<file path="src/rtl/pipe_ctrl_pkg.sv">
// Shared definitions for the pipeline hazard controller.
//   ctrl_state_e  : sequencer states (RUN, DRAIN, DUMP, HALTED)
//   REG_W         : register-number width
//   DEF_DRAIN_CYC : default cycles for a HALT in ID/EX to retire past WB
package pipe_ctrl_pkg;

  localparam int unsigned REG_W         = 3;
  localparam int unsigned DEF_DRAIN_CYC = 3;

  typedef enum logic [1:0] {
    RUN    = 2'd0,
    DRAIN  = 2'd1,
    DUMP   = 2'd2,
    HALTED = 2'd3
  } ctrl_state_e;

endpackage

</file>
<file path="src/rtl/raw_detect.sv">
// Combinational read-after-write detector.
// Flags when a register read in ID is the destination of an in-flight
// instruction in ID/EX or EX/MEM. MEM/WB producers are not checked because
// the register file forwards a same-cycle write to the read port.
//   id_rs/id_rt (+_valid)      : source registers of the ID instruction
//   idex_wreg/idex_regwrite    : producer in ID/EX
//   exmem_wreg/exmem_regwrite  : producer in EX/MEM
//   raw                        : hazard present
module raw_detect
  import pipe_ctrl_pkg::*;
(
  input  logic [REG_W-1:0] id_rs,
  input  logic [REG_W-1:0] id_rt,
  input  logic             id_rs_valid,
  input  logic             id_rt_valid,
  input  logic [REG_W-1:0] idex_wreg,
  input  logic             idex_regwrite,
  input  logic [REG_W-1:0] exmem_wreg,
  input  logic             exmem_regwrite,
  output logic             raw
);

  logic rs_hit;
  logic rt_hit;

  always_comb begin
    rs_hit = id_rs_valid &
             (((id_rs == idex_wreg)  & idex_regwrite) |
              ((id_rs == exmem_wreg) & exmem_regwrite));
    rt_hit = id_rt_valid &
             (((id_rt == idex_wreg)  & idex_regwrite) |
              ((id_rt == exmem_wreg) & exmem_regwrite));
    raw    = rs_hit | rt_hit;
  end

endmodule

</file>
<file path="src/rtl/pipe_hazard_ctrl.sv">
// Stall/flush/halt sequencer for the five-stage IF/ID/EX/MEM/WB pipeline.
// Latch controls are combinational from the registered state and current
// inputs. A HALT in ID is let into ID/EX, the pipe drains for DRAIN_CYC
// cycles, a one-cycle dump strobe fires, then everything stays stopped
// until reset.
//   clk, rst (async, active-low)
//   id_*                : ID-stage register reads and HALT flag
//   idex_*, exmem_*     : in-flight destination registers
//   ex_redirect         : taken branch/jump resolved in EX
//   mem_busy            : data memory stall
//   pc_we, if_id_we, if_id_flush, id_ex_we, id_ex_bubble,
//   ex_mem_we, mem_wb_we: pipeline latch controls
//   dump, halted        : halt sequencing status
//   stall_cnt           : saturating count of RUN cycles with pc_we=0
module pipe_hazard_ctrl
  import pipe_ctrl_pkg::*;
#(
  parameter int unsigned CNT_W     = 16,
  parameter int unsigned DRAIN_CYC = DEF_DRAIN_CYC
) (
  input  logic             clk,
  input  logic             rst,
  input  logic [REG_W-1:0] id_rs,
  input  logic [REG_W-1:0] id_rt,
  input  logic             id_rs_valid,
  input  logic             id_rt_valid,
  input  logic             id_halt,
  input  logic [REG_W-1:0] idex_wreg,
  input  logic             idex_regwrite,
  input  logic [REG_W-1:0] exmem_wreg,
  input  logic             exmem_regwrite,
  input  logic             ex_redirect,
  input  logic             mem_busy,
  output logic             pc_we,
  output logic             if_id_we,
  output logic             if_id_flush,
  output logic             id_ex_we,
  output logic             id_ex_bubble,
  output logic             ex_mem_we,
  output logic             mem_wb_we,
  output logic             dump,
  output logic             halted,
  output logic [CNT_W-1:0] stall_cnt
);

  localparam int unsigned DW = (DRAIN_CYC > 1) ? $clog2(DRAIN_CYC) : 1;

  ctrl_state_e   state;
  logic [DW-1:0] drain_cnt;
  logic          raw;

  raw_detect u_raw_detect (
    .id_rs          (id_rs),
    .id_rt          (id_rt),
    .id_rs_valid    (id_rs_valid),
    .id_rt_valid    (id_rt_valid),
    .idex_wreg      (idex_wreg),
    .idex_regwrite  (idex_regwrite),
    .exmem_wreg     (exmem_wreg),
    .exmem_regwrite (exmem_regwrite),
    .raw            (raw)
  );

  always_comb begin
    pc_we        = 1'b0;
    if_id_we     = 1'b0;
    if_id_flush  = 1'b0;
    id_ex_we     = 1'b0;
    id_ex_bubble = 1'b0;
    ex_mem_we    = 1'b0;
    mem_wb_we    = 1'b0;
    dump         = 1'b0;
    halted       = 1'b0;
    unique case (state)
      RUN: begin
        if (mem_busy) begin
          // whole pipe frozen; defaults already hold every latch
        end else if (ex_redirect) begin
          pc_we        = 1'b1;
          if_id_we     = 1'b1;
          if_id_flush  = 1'b1;
          id_ex_we     = 1'b1;
          id_ex_bubble = 1'b1;
          ex_mem_we    = 1'b1;
          mem_wb_we    = 1'b1;
        end else if (raw) begin
          id_ex_we     = 1'b1;
          id_ex_bubble = 1'b1;
          ex_mem_we    = 1'b1;
          mem_wb_we    = 1'b1;
        end else if (id_halt) begin
          // HALT moves into ID/EX; fetch stops behind it
          id_ex_we  = 1'b1;
          ex_mem_we = 1'b1;
          mem_wb_we = 1'b1;
        end else begin
          pc_we     = 1'b1;
          if_id_we  = 1'b1;
          id_ex_we  = 1'b1;
          ex_mem_we = 1'b1;
          mem_wb_we = 1'b1;
        end
      end
      DRAIN: begin
        if (!mem_busy) begin
          id_ex_we     = 1'b1;
          id_ex_bubble = 1'b1;
          ex_mem_we    = 1'b1;
          mem_wb_we    = 1'b1;
        end
      end
      DUMP:   dump   = 1'b1;
      HALTED: halted = 1'b1;
    endcase
  end

  always_ff @(posedge clk or negedge rst) begin
    if (!rst) begin
      state     <= RUN;
      drain_cnt <= '0;
      stall_cnt <= '0;
    end else begin
      unique case (state)
        RUN: begin
          if (!pc_we && (stall_cnt != '1))
            stall_cnt <= stall_cnt + CNT_W'(1);
          if (!mem_busy && !ex_redirect && !raw && id_halt) begin
            state     <= DRAIN;
            drain_cnt <= DW'(DRAIN_CYC - 1);
          end
        end
        DRAIN: begin
          if (!mem_busy) begin
            if (drain_cnt == '0)
              state <= DUMP;
            else
              drain_cnt <= drain_cnt - DW'(1);
          end
        end
        DUMP:   state <= HALTED;
        HALTED: state <= HALTED;
      endcase
    end
  end

endmodule

</file>
<file path="config.mk">
export PLATFORM = ihp-sg13g2
export DESIGN_NAME = pipe_hazard_ctrl
export DESIGN_NICKNAME = d
export VERILOG_FILES = /design/src/rtl/pipe_ctrl_pkg.sv /design/src/rtl/raw_detect.sv /design/src/rtl/pipe_hazard_ctrl.sv
export SDC_FILE = /design/constraint.sdc
export NUM_CORES = 1
export LEC_CHECK = 0
export BUFFER_PORTS_ARGS = -buffer_cell sg13g2_buf_2
export CORE_UTILIZATION = 51
export DETAILED_ROUTE_END_ITERATION = 10
export PLACE_DENSITY = 0.89
export SYNTH_ARGS = -nofsm -noshare
export SYNTH_HDL_FRONTEND = slang
export SYNTH_SLANG_ARGS = --single-unit
</file>
<file path="constraint.sdc">
create_clock -name clk -period 1.5 [get_ports clk]
set_clock_uncertainty 0.2 [all_clocks]
set_input_delay 0.3 -clock clk [delete_from_list [all_inputs] [get_ports clk]]
set_output_delay 0.3 -clock clk [all_outputs]
set_load 0.02 [all_outputs]
</file>
## Yosys cells after proc, flatten, opt, wreduce, memory -nomap -nowiden

Index checks and enable logic that the tools add are counted.

- Register bits after elaboration: 20
- Input port bits: 21
- Output and inout bits: 25
- Word-level logic and storage cells: 66

- Add/sub/neg operators: 2
- Equal/unequal tests: 12
- Muxes and demuxes: 24
- Bitwise gates (word level): 9
- Reductions and logical operators: 16

Operators with widths:

| kind | number |
|---|---|
| $add 16x1->16 const B | 1 |
| $ne 16x16->1 const B | 1 |
| $mux 1 | 15 |
| $eq 3x3->1 | 4 |
| $mux 2 | 6 |
| $ne 2x2->1 const B | 4 |
| $and 1x1->1 | 6 |
| $pmux 2 s3 | 1 |
| $eq 2x2->1 const B | 2 |
| $logic_and 1x1->1 | 4 |
| $logic_not 1->1 | 4 |
| $logic_not 2->1 | 2 |
| $pmux 2 s2 | 1 |
| $reduce_and 4->1 | 1 |
| $reduce_or 2->1 | 2 |
| $or 1x1->1 | 3 |
| $reduce_and 3->1 | 1 |
| $eq 2x1->1 const B | 1 |
| $pmux 1 s2 | 1 |
| $reduce_and 2->1 | 1 |
| $reduce_bool 2->1 | 1 |
| $sub 2x1->2 const B | 1 |

## Logic depth before layout (Yosys ltp)

Gate-level depths: netlist of the first run.

- Depth after elaboration: 12
- Depth in mapped cells: 8
- Gate-level depth less buffers: 7

## Cells and area by module

From an unflattened synthesis of the first run, not the netlist that was laid out.

- Cells, all modules: 133
- Area total of the unflattened synthesis: 2,171.8 um2

By module, submodules not included:

| module | instances | cells each | area an instance (um2) | seq. area each (um2) |
|---|---|---|---|---|
| pipe_hazard_ctrl | 1 | 113 | 1,919.6 | 979.8 |
| raw_detect | 1 | 20 | 252.2 | 0.0 |

## Worst setup path after synthesis of the first run

OpenSTA, ideal clock, no wires.

- Kind: input to output
- Start point: input idex_wreg[2]
- End point: output pc_we
- Arrival time: 1.167 ns
- Data required time: 1.000 ns
- Setup slack: -0.167 ns
- Stages: 7
- Path buffers: 1
- Path through: xnor2_1 -> nand4_1 -> a21oi_2 -> nor3_1 -> nor2_1 -> nor3_1 -> buf_1

- Cells in the longest elaborated chain, start to end: 9
- Elaborated cells on any way between the ends: 13
- Those cells by class: eq/ne (2); mux (4); bitwise (7)

Ends and longest elaborated chain:

| element | RTL line | source |
|---|---|---|
| start, declared | pipe_hazard_ctrl.sv:28 | `input logic [REG_W-1:0] idex_wreg,` |
| $eq 3x3->1, on equally long branches | raw_detect.sv:28, raw_detect.sv:31 |  |
| $and 1x1->1, on equally long branches | raw_detect.sv:28, raw_detect.sv:31 |  |
| $or 1x1->1, on equally long branches | raw_detect.sv:28, raw_detect.sv:31 |  |
| $and 1x1->1, on equally long branches | raw_detect.sv:27, raw_detect.sv:30 |  |
| $or 1x1->1 (*) | raw_detect.sv:33 | `raw = rs_hit \| rt_hit;` |
| $mux 1 (*) (4 in series) | n/a |  |
| end, declared | pipe_hazard_ctrl.sv:34 | `output logic pc_we,` |

Mark *: on every way between the ends. The rest lies on a longest branch, timed or not.

## Final worst setup path of the first run

- Start point: input idex_wreg[2]
- End point: output id_ex_bubble

- Cells in the longest elaborated chain, start to end: 9
- Elaborated cells on any way between the ends: 13
- Those cells by class: eq/ne (2); mux (4); bitwise (7)

Ends and longest elaborated chain:

| element | RTL line | source |
|---|---|---|
| $eq 3x3->1, on equally long branches | raw_detect.sv:28, raw_detect.sv:31 |  |
| $and 1x1->1, on equally long branches | raw_detect.sv:28, raw_detect.sv:31 |  |
| $or 1x1->1, on equally long branches | raw_detect.sv:28, raw_detect.sv:31 |  |
| $and 1x1->1, on equally long branches | raw_detect.sv:27, raw_detect.sv:30 |  |
| $or 1x1->1 (*) | raw_detect.sv:33 |  |
| $mux 1 (*) | pipe_hazard_ctrl.sv:86 | `end else if (raw) begin` |
| $mux 1 (*) | pipe_hazard_ctrl.sv:78 | `end else if (ex_redirect) begin` |
| $mux 1 (*) | pipe_hazard_ctrl.sv:76 | `if (mem_busy) begin` |
| $pmux 1 s2 (*) | pipe_hazard_ctrl.sv:74 | `unique case (state)` |
| end, declared | pipe_hazard_ctrl.sv:38 | `output logic id_ex_bubble,` |

Marks and branches as above.

==> results by group, run 1 <==
Clocking
  – Clock Sinks: 20
  – H-tree Lvls: 2
  – CTS tree: built
  – CTS Buffer Depth: 2
  – Clock Pin Slew Worst Setup and Hold Paths: 0.06 ns
  – CTS buffer count: 5
  – Root Driver: buf_2
  – # hold bufs at CTS: 0
  – Skew-Pair Late Insertion Delay: 0.19 ns

Min path
  – Hold depth: 2
  – Worst hold path type: input pin to register

Routing
  – Vias per cell: 5.613
  – First drt pass iteration count: 4
  – DRT Wirelength: between 5000 and 6000 um
  – Wl on Metal2: approximately 2900 um
  – ANT nets after route: 0
  – DR WL Metal4: 181 um
  – Iteration-0 DRC Markers: 94
  – Vias: 1190
  – # DRC: 0
  – Routed wire per std cell: 24.16 um
  – Routed Metal3 length: approximately 2100 um

STA
  – Setup-failing EPs final: 4
  – Max Clk Rate: 617.0 MHz
  – Max-fanout violation count: 0
  – Crit share post-route: 108.0%
  – Final Worst Setup Slack: -0.1207 ns
  – Max-slew violation count: 0
  – Tmin final: between 1.5 and 2 ns
  – Slew @ Worst Pin: between 0.15 and 0.2 ns
  – Slew HR: 92.79%
  – Final-report hold violation count: 0
  – RSZ-0062 raised after global routing: true

Die
  – # Taps: 0
  – Full die area: just over 10000 um2
  – Die Ht: 100.6 um
  – Initial core utilization: 55.56%
  – Die W: between 100 and 150 um
  – Core ar.: 3948 um2
  – Num rows: 16
  – Ports: 46

Synth
  – Mapped Nets: 157
  – Warnings, synthesis: 1
  – Mapped Area: 2194 um2
  – Synthesized flop and latch total: 20
  – Largest cells by area after synthesis: dfrbpq_1 45%, xnor2_1 13%, nand3_1 4.5%
  – Leading area contributor after synthesis: dfrbpq_1
  – Mapped Cells: 136
  – Sequential area share after synthesis: 44.67%
  – Synth top area share: 44.67%
  – Post-synth cell types: 28
  – Simple-gate area share of the yosys netlist: 24.65%
  – Xor/xnor cell area share of the yosys netlist: 15.22%
  – Compound-Gate Fraction of Synth Area: 8.018%
  – Largest family of logic cells by synthesized area: simple AND/OR/NAND/NOR gates
  – Mux share of post-synthesis cell area: 2.482%
  – Syn Area/Cell: 16.13 um2

Outcome
  – Failing checks: negative setup slack
  – Outcome: finished with violations

Placed design
  – DP Cell Count: 197
  – IO Port Bufs: 45
  – Area post-placement: ~2700 um2
  – DPL Wire Length: 3810 um
  – Global placement routability congestion: 0.5974

Finish
  – Layout fillers: 177
  – Share of cells above drive strength 1: 33.96%
  – Area delta synth->final: 40.69%
  – # diodes: 0
  – Final Net Count: around 240
  – Final cell count without fillers: 212
  – Final instance area: 3086 um2

Setup path
  – Crit path DAT: 1.12 ns
  – Crit start category: input pin
  – CP Class: input pin to output pin
  – R2R depth: 6
  – Max FO, Critical Path: 3
  – Critical Path RT: 1.00 ns
  – Crit path capture type: output pin

Power
  – Pwr dens: 339.6 nW/um2
  – VDD IR max: 3.584 mV
  – Static Leakage: roughly 77 nW

GRT
  – First-pass GRT wire length: 7747 um
  – Total gr overflow: 0
  – GRT Util Overall: 7.250%
  – Initial antenna violation count: 0
  – Number of global-route vias before repair: 1165
  – Largest net degree at the start of global routing: 9

Run
  – Max Cap Viol: 0
[logic make-up after synthesis]
group           Yosys count
flops                    20
xor+xnor                 23
compound gates           17
mux                       3
buf+inv                  17
simple gates             56
[layer usage]
metal / global-route usage [%] / up-vias / share of wire, %
Metal5: 0 / - / 0
Metal4: 0.6432 / 0 / 3.5
Metal3: 10.28 / 29 / 40
Metal2: 19.30 / 531 / 56
Metal1: - / 630 / -
[layout make-up]
type / instances / area [um2] / area share, %
Multi-Input combinational cell: 99 / 1152 / 37.33
Clock buffer: 5 / 45.36 / 1.470
Timing Repair Buffer: 76 / 840.1 / 27.22
Inverter: 12 / 67.13 / 2.175
Sequential cell: 20 / 981.6 / 31.80
[report_power, final]
group	internal, mW	switching, mW	total [mW]
Combinational	0.0779	0.0656	0.144
Sequential	0.726	0.00779	0.734
Clock	0.0663	0.104	0.171
[placed cells by master, fill, tap and decap left out, types with 5 or more instances in the layout]
cell	n
buf_2	44
buf_1	29
xnor2_1	20
dfrbpq_1	19
inv_1	11
nand3_1	11
nand2_1	10
o21ai_1	9
nand4_1	5
[cells in the mapped netlist]
library cell	count
nor3_1	5
or3_1	2
mux2_1	3
nor2_2	1
a22oi_1	3
and4_1	2
nand2b_2	1
nor2b_1	2
and2_1	2
nand2b_1	1
xor2_1	3
nand3_1	11
nand2_1	12
buf_1	4
nand2_2	1
dfrbpq_1	20
nor2_1	5
a21oi_2	3
xnor2_1	20
nand4_1	5
buf_4	1
o21ai_1	9
nor4_2	1
a21oi_1	2
inv_1	12
and3_1	2
or2_1	2
nor3_2	1
[through the flow]
stage / setup TNS, ns / hold slack (ns) / setup slack [ns] / utilization [%] / power, mW
2_1_floorplan: -0.009118 / 0.08919 / -0.009118 / - / 0.7951
3_3_place_gp: -0.1412 / 0.08759 / -0.04179 / 69.07 / 0.8465
3_5_place_dp: -0.6565 / 0.09315 / -0.09465 / 69.07 / 0.8528
4_1_cts: -0.1094 / 0.09086 / -0.04965 / 74.72 / 1.038
5_1_grt: -0.4527 / 0.07715 / -0.1476 / 78.17 / 1.088
6_report: -0.2458 / 0.1020 / -0.1207 / 78.17 / 1.048
[critical path: stages]
cell     delay [ns]
buf_2          0.07
xnor2_1        0.10
nand4_1        0.17
a21oi_2        0.13
or3_1          0.14
nor2_2         0.05
nor2_2         0.05
buf_2          0.11
[state kept, by name, summed over array words and instances (netlist names)]
register and flops:
state 2, drain_cnt 2, stall_cnt 16
[worst paths after layout]
path	start	endpoint	slack, ns
setup / recovery	idex_wreg[2]	id_ex_bubble	-0.12
max in group asynchronous	rst	stall_cnt[7]$_DFFE_PN0P_	0.71
hold reg to reg	stall_cnt[5]$_DFFE_PN0P_	stall_cnt[5]$_DFFE_PN0P_	0.11
setup reg to reg	stall_cnt[4]$_DFFE_PN0P_	stall_cnt[14]$_DFFE_PN0P_	0.08
hold / removal	mem_busy	state[0]$_DFFE_PN0P_	0.10
min in group asynchronous	rst	drain_cnt[0]$_DFFE_PN0P_	0.13
[timing repair]
action                                  CTS  global route
gates resized for setup                  10            13
endpoints found under the setup margin    3            15
pin swaps                                10            20
setup buffers                             4             7
Note: power is estimated with default switching activity, not from simulation.
==> run 2: changes to the inputs <==
Settings changed: CORE_ASPECT_RATIO from default to 0.9.
Clock period 1.5 ns to 1.6 ns, I/O delays scaled along.
==> run 2 against run 1 <==
- the run now ends clean
- critical path type unchanged
- highest routed layer is now Metal5
- via count is 4.2% lower
- critical endpoint unchanged
- worst hold slack gained 0.0026 ns
- sequential share of layout area is 1.9 points higher
==> results by group, run 2 (synthesis results as in run 1) <==
Outcome
  – Outcome: finished, final reports clean

GRT
  – GRT Util Overall: 6.855%
  – Largest net degree at the start of global routing: 9
  – Number of global-route vias before repair: 1129
  – Metal4 GRT Util: 0%
  – Metal2 track demand over resource: 19.83%
  – Initial antenna violation count: 0
  – First-pass GRT wire length: 7552 um
  – Total gr overflow: 0
  – Routing usage on Metal3: 9.107%
  – Most used routing layer: Metal2

Setup path
  – Critical Path RT: 1.08 ns
  – Crit start category: input pin
  – Max FO, Critical Path: 3
  – CP Class: input pin to output pin
  – Crit path capture type: output pin
  – Crit path DAT: 1.07 ns

STA
  – Final-report hold violation count: 0
  – Setup-failing EPs final: 0
  – Slew @ Worst Pin: 0.2234 ns
  – Tmin final: 1.590 ns
  – Crit share post-route: just under 100%
  – Setup TNS: 0 ns
  – Max-slew violation count: 0
  – Max-fanout violation count: 0
  – Slew HR: 91.09%
  – RSZ-0062 raised after global routing: true
  – Min Hold Slack: between 0.1 and 0.15 ns
  – Max Clk Rate: 628.9 MHz

Routing
  – # DRC: 0
  – DRT Wirelength: 4910 um
  – Wl on Metal2: 2951 um
  – Routed wire per std cell: between 20 and 25 um
  – ANT nets after route: 0
  – Vias: 1140
  – Iteration-0 DRC Markers: 93
  – Routed Metal3 length: about 1800 um
  – DR WL Metal4: around 100 um
  – First drt pass iteration count: 4
  – Vias per cell: 5.758

Finish
  – Multi-input gate area: about 1100 um2
  – Final Net Count: roughly 220
  – Area delta synth->final: 32.42%
  – FF+latch area: 979.8 um2
  – Final cell count without fillers: about 200
  – Share of cells above drive strength 1: a little under a third
  – Commonest non-fill, non-tap cells in the layout: 41 x buf_2, 20 x xnor2_1, 20 x dfrbpq_1
  – Number of flip-flops in the largest register: 16
  – Largest reg by FF count: stall_cnt
  – Most common cell after layout, fill and taps aside: buf_2
  – # diodes: 0
  – Largest regs: stall_cnt: 16 flops, drain_cnt: 2 flops, state: 2 flops
  – Layout fillers: 212

Die
  – Ports: 46
  – Num rows: 16
  – Core ar.: ~4200 um2
  – # Taps: 0
  – Full die area: 10120 um2
  – Die W: around 100 um
  – Initial core utilization: 52.84%
  – Die Ht: approximately 97 um

Placed design
  – Global placement routability congestion: 0.5691
  – DP Cell Count: approximately 180
  – IO Port Bufs: 45
  – DPL Wire Length: about 3800 um

Clocking
  – Skew-Pair Late Insertion Delay: 0.19 ns
  – CTS tree: built
  – # hold bufs at CTS: 0
  – CTS buffer count: 5
  – Clock Pin Slew Worst Setup and Hold Paths: 0.06 ns
  – H-tree Lvls: 2
  – Clock Sinks: 20
  – Root Driver: buf_2
  – CTS Buffer Depth: 2

Power
  – Pwr dens: 333.7 nW/um2
  – Total Power: 969.4 uW
  – VDD IR max: 2.812 mV
  – Static Leakage: 95.76 nW

Min path
  – Worst hold path type: register to register

Run
  – Max Cap Viol: 0
## run 2: cell types whose count changed in the layout (fill, tap and decap cells not counted), sizes merged
cell and change:
buf -14
## run 2: what timing repair did
action	in CTS	in global routing
setup buffers	5	6
pin swaps	8	17
setup endpoints to repair	3	13
gates resized for setup	4	10
endpoints found under the hold margin	0	0
## run 2: final timing paths
check                      cells after the start  slack (ns)                         to                     start
max                                            8        0.01               id_ex_bubble              idex_wreg[2]
min                                            1        0.10   stall_cnt[4]$_DFFE_PN0P_  stall_cnt[4]$_DFFE_PN0P_
max reg2reg                                    7        0.10   stall_cnt[8]$_DFFE_PN0P_  stall_cnt[2]$_DFFE_PN0P_
min reg2reg                                    1        0.10   stall_cnt[4]$_DFFE_PN0P_  stall_cnt[4]$_DFFE_PN0P_
max in group asynchronous                      2        0.75  stall_cnt[12]$_DFFE_PN0P_                       rst
min in group asynchronous                      1        0.15   stall_cnt[6]$_DFFE_PN0P_                       rst
## run 2: final cells by class
| class | instances | share of cell area, % |
|---|---|---|
| inverter | 12 | 2.249 |
| clock buffer | 5 | 1.562 |
| multi-input combinational | 99 | 38.91 |
| timing repair buffer | 62 | 23.55 |
| sequential | 20 | 33.73 |
## run 2: through the flow
stage / area (um2) / util [%] / setup WS, ns
after floorplan: 2201 / - / 0.01022
after global placement: 2624 / 63.20 / 0.002660
after detailed placement: 2624 / 63.20 / -0.02031
after CTS: 2745 / 66.13 / 0.0003944
after global routing: 2905 / 69.97 / -0.07761
final: 2905 / 69.97 / 0.009816
## run 2: worst max-delay path: stages
cell and delay, ns:
buf_2 0.08, xnor2_1 0.10, nand4_1 0.13, a21oi_2 0.12
or3_1 0.12, nor2_2 0.04, nor2_2 0.07, buf_8 0.09
## run 2: power breakdown
group | internal [mW] | switching [mW]
registers | 0.681 | 0.0136
logic | 0.0627 | 0.0517
clock network | 0.0621 | 0.0985
total | 0.806 | 0.164
## run 2: layer usage
layer / up-vias / share of wire, %
Metal1: 601 / -
Metal5: - / 0.24
Metal4: 4 / 2.0
Metal3: 26 / 38
Metal2: 509 / 60
==> run 3: changes to the inputs <==
Settings changed: CORE_ASPECT_RATIO 0.9 to default, SKIP_CTS_REPAIR_TIMING from default to 1.
==> run 3 against run 2 <==
- the flow now finishes with violations (negative setup slack)
- highest routed layer is now Metal4
- largest power group unchanged
- cell area fell by 1.0%
- critical path type unchanged
- critical path depth did not move
- die area is essentially flat
- first-iteration DRC count increased by 8.6%
- non-clock buffer count decreased by 4
- final cell count decreased by 2.0%
- clock power shrank 2%
- sequential cell count did not move
- critical endpoint unchanged
==> results by group, run 3 (synthesis results as in run 1) <==
Outcome
  – Outcome: finished with violations
  – Failing checks: negative setup slack

Power
  – Static Leakage: 90.20 nW
  – Pint: 804.2 uW
  – Total Power: a little under 1 mW
  – Clock share of power: 16.4%
  – Sw power: 158.1 uW
  – Pwr dens: 334.7 nW/um2
  – VDD IR max: 1.972 mV
  – Sequential power share: 72.1%
  – Sw Ratio: 16.43%
  – Power share of the combinational group: ~12%

Placed design
  – Global placement routability congestion: 0.6021
  – DP Cell Count: 185
  – DP Worst Slack: -0.04162 ns
  – DPL Wire Length: 3776 um
  – IO Port Bufs: 45

Clocking
  – Skew-Pair Late Insertion Delay: 0.18 ns
  – CTS Buffer Depth: 2
  – Clock Pin Slew Worst Setup and Hold Paths: 0.05 ns
  – CTS tree: built
  – Root Driver: buf_2
  – H-tree Lvls: 2
  – CTS buffer count: 5
  – Clock Sinks: 20

Min path
  – Worst hold path type: register to register
  – Hold depth: 1
  – Worst Hold Launch: stall_cnt[4]$_DFFE_PN0P_
  – Endpoint of the worst hold path: stall_cnt[4]$_DFFE_PN0P_

Finish
  – Utilization after layout: 72.84%
  – Area delta synth->final: 31.10%
  – Final cell count without fillers: approximately 190
  – Final Net Count: 217
  – Number of flip-flops in the largest register: 16
  – Largest reg by FF count: stall_cnt
  – Largest regs: stall_cnt: 16 flops, drain_cnt: 2 flops, state: 2 flops
  – Share of cells above drive strength 1: 32.47%
  – Commonest non-fill, non-tap cells in the layout: 41 x buf_2, 20 x xnor2_1, 20 x dfrbpq_1
  – Most common cell after layout, fill and taps aside: buf_2
  – # diodes: 0

Die
  – Ports: 46
  – # Taps: 0
  – Initial core utilization: 55.56%
  – Die Ht: 100.6 um
  – Full die area: slightly above 10000 um2
  – Num rows: 16
  – Die W: a little over 100 um
  – Core ar.: about 3900 um2

Setup path
  – Crit. Startpoint: id_rt[2]
  – CP Class: input pin to output pin
  – Reg2reg end: stall_cnt[10]$_DFFE_PN0P_
  – Max FO, Critical Path: 3
  – Crit path DAT: 1.17 ns
  – R2R Setup Slk: 0.08 ns
  – Crit start category: input pin
  – FF-to-FF Start: stall_cnt[2]$_DFFE_PN0P_
  – R2R depth: 7
  – Critical Path RT: 1.08 ns
  – Crit path capture type: output pin

GRT
  – Initial antenna violation count: 0
  – Largest net degree at the start of global routing: 9
  – GRT Util Overall: 6.340%
  – Total gr overflow: 0
  – Number of global-route vias before repair: 1087
  – First-pass GRT wire length: 6969 um

Routing
  – ANT nets after route: 0
  – Vias per cell: 5.892
  – # DRC: 0
  – Iteration-0 DRC Markers: 101
  – Routed wire per std cell: 24.28 um
  – Vias: 1143
  – First drt pass iteration count: 4
  – DRT Wirelength: 4711 um

STA
  – Final Worst Setup Slack: -0.08898 ns
  – Setup-failing EPs final: 3
  – Max-fanout violation count: 0
  – Max Clk Rate: just under 600 MHz
  – Slew HR: 91.51%
  – Final-report hold violation count: 0
  – Crit share post-route: 105.6%
  – RSZ-0062 raised after global routing: true
  – Tmin final: 1.689 ns
  – Max-slew violation count: 0
  – Slew @ Worst Pin: ~0.21 ns

Run
  – Max Cap Viol: 0
## run 3: cell count changes in the layout (fill, tap and decap cells not counted), sizes merged
cell  previous run  this run
buf             67        63
## run 3: routing by layer
| metal | wire, um | GRT usage, % | part of all wire (%) | vias to the layer above |
|---|---|---|---|---|
| Metal5 | 0 | 0 | 0 | - |
| Metal3 | 1868 | 9.190 | 40 | 44 |
| Metal1 | - | - | - | 588 |
| Metal2 | 2712 | 17.17 | 58 | 511 |
| Metal4 | 130 | 0 | 2.8 | 0 |
## run 3: critical path, cell delays in order
cell	delay (ns)
buf_8	0.06
xnor2_1	0.13
nand4_1	0.20
a21oi_2	0.13
or3_1	0.13
nor2_2	0.04
nor2_2	0.07
buf_8	0.09
## run 3: power groups by stage
stage	Sequential (mW)	Clock [mW]	Combinational (mW)
after floorplan	0.708	0	0.0366
after global placement	0.703	0	0.0859
after detailed placement	0.705	0	0.0896
after CTS	0.694	0.162	0.0899
after global routing	0.695	0.187	0.120
final	0.694	0.157	0.111
## run 3: how the worst max path moves through the flow
stage	end	slack (ns)
3_3_place_gp	pc_we	0.003
2_1_floorplan	pc_we	0.01
3_5_place_dp	if_id_we	-0.04
5_1_grt	id_ex_bubble	-0.13
4_1_cts	if_id_we	-0.04
6_report	id_ex_bubble	-0.09
## run 3: area by class of cell
cell class	count	area (um2)
Timing Repair Buffer	58	655.0
Multi-Input combinational cell	99	1130
Clock buffer	5	45.36
Sequential cell	20	979.8
Inverter	12	65.32
Fill cell	176	1072
## run 3: through the flow
step	instance area [um2]	hold WS [ns]	setup TNS [ns]
after detailed placement	2631	0.08541	-0.1120
after floorplan	2201	0.08919	0
final	2876	0.09938	-0.1442
after global routing	2876	0.09049	-0.2443
after global placement	2631	0.08036	0
after CTS	2676	0.1034	-0.09861
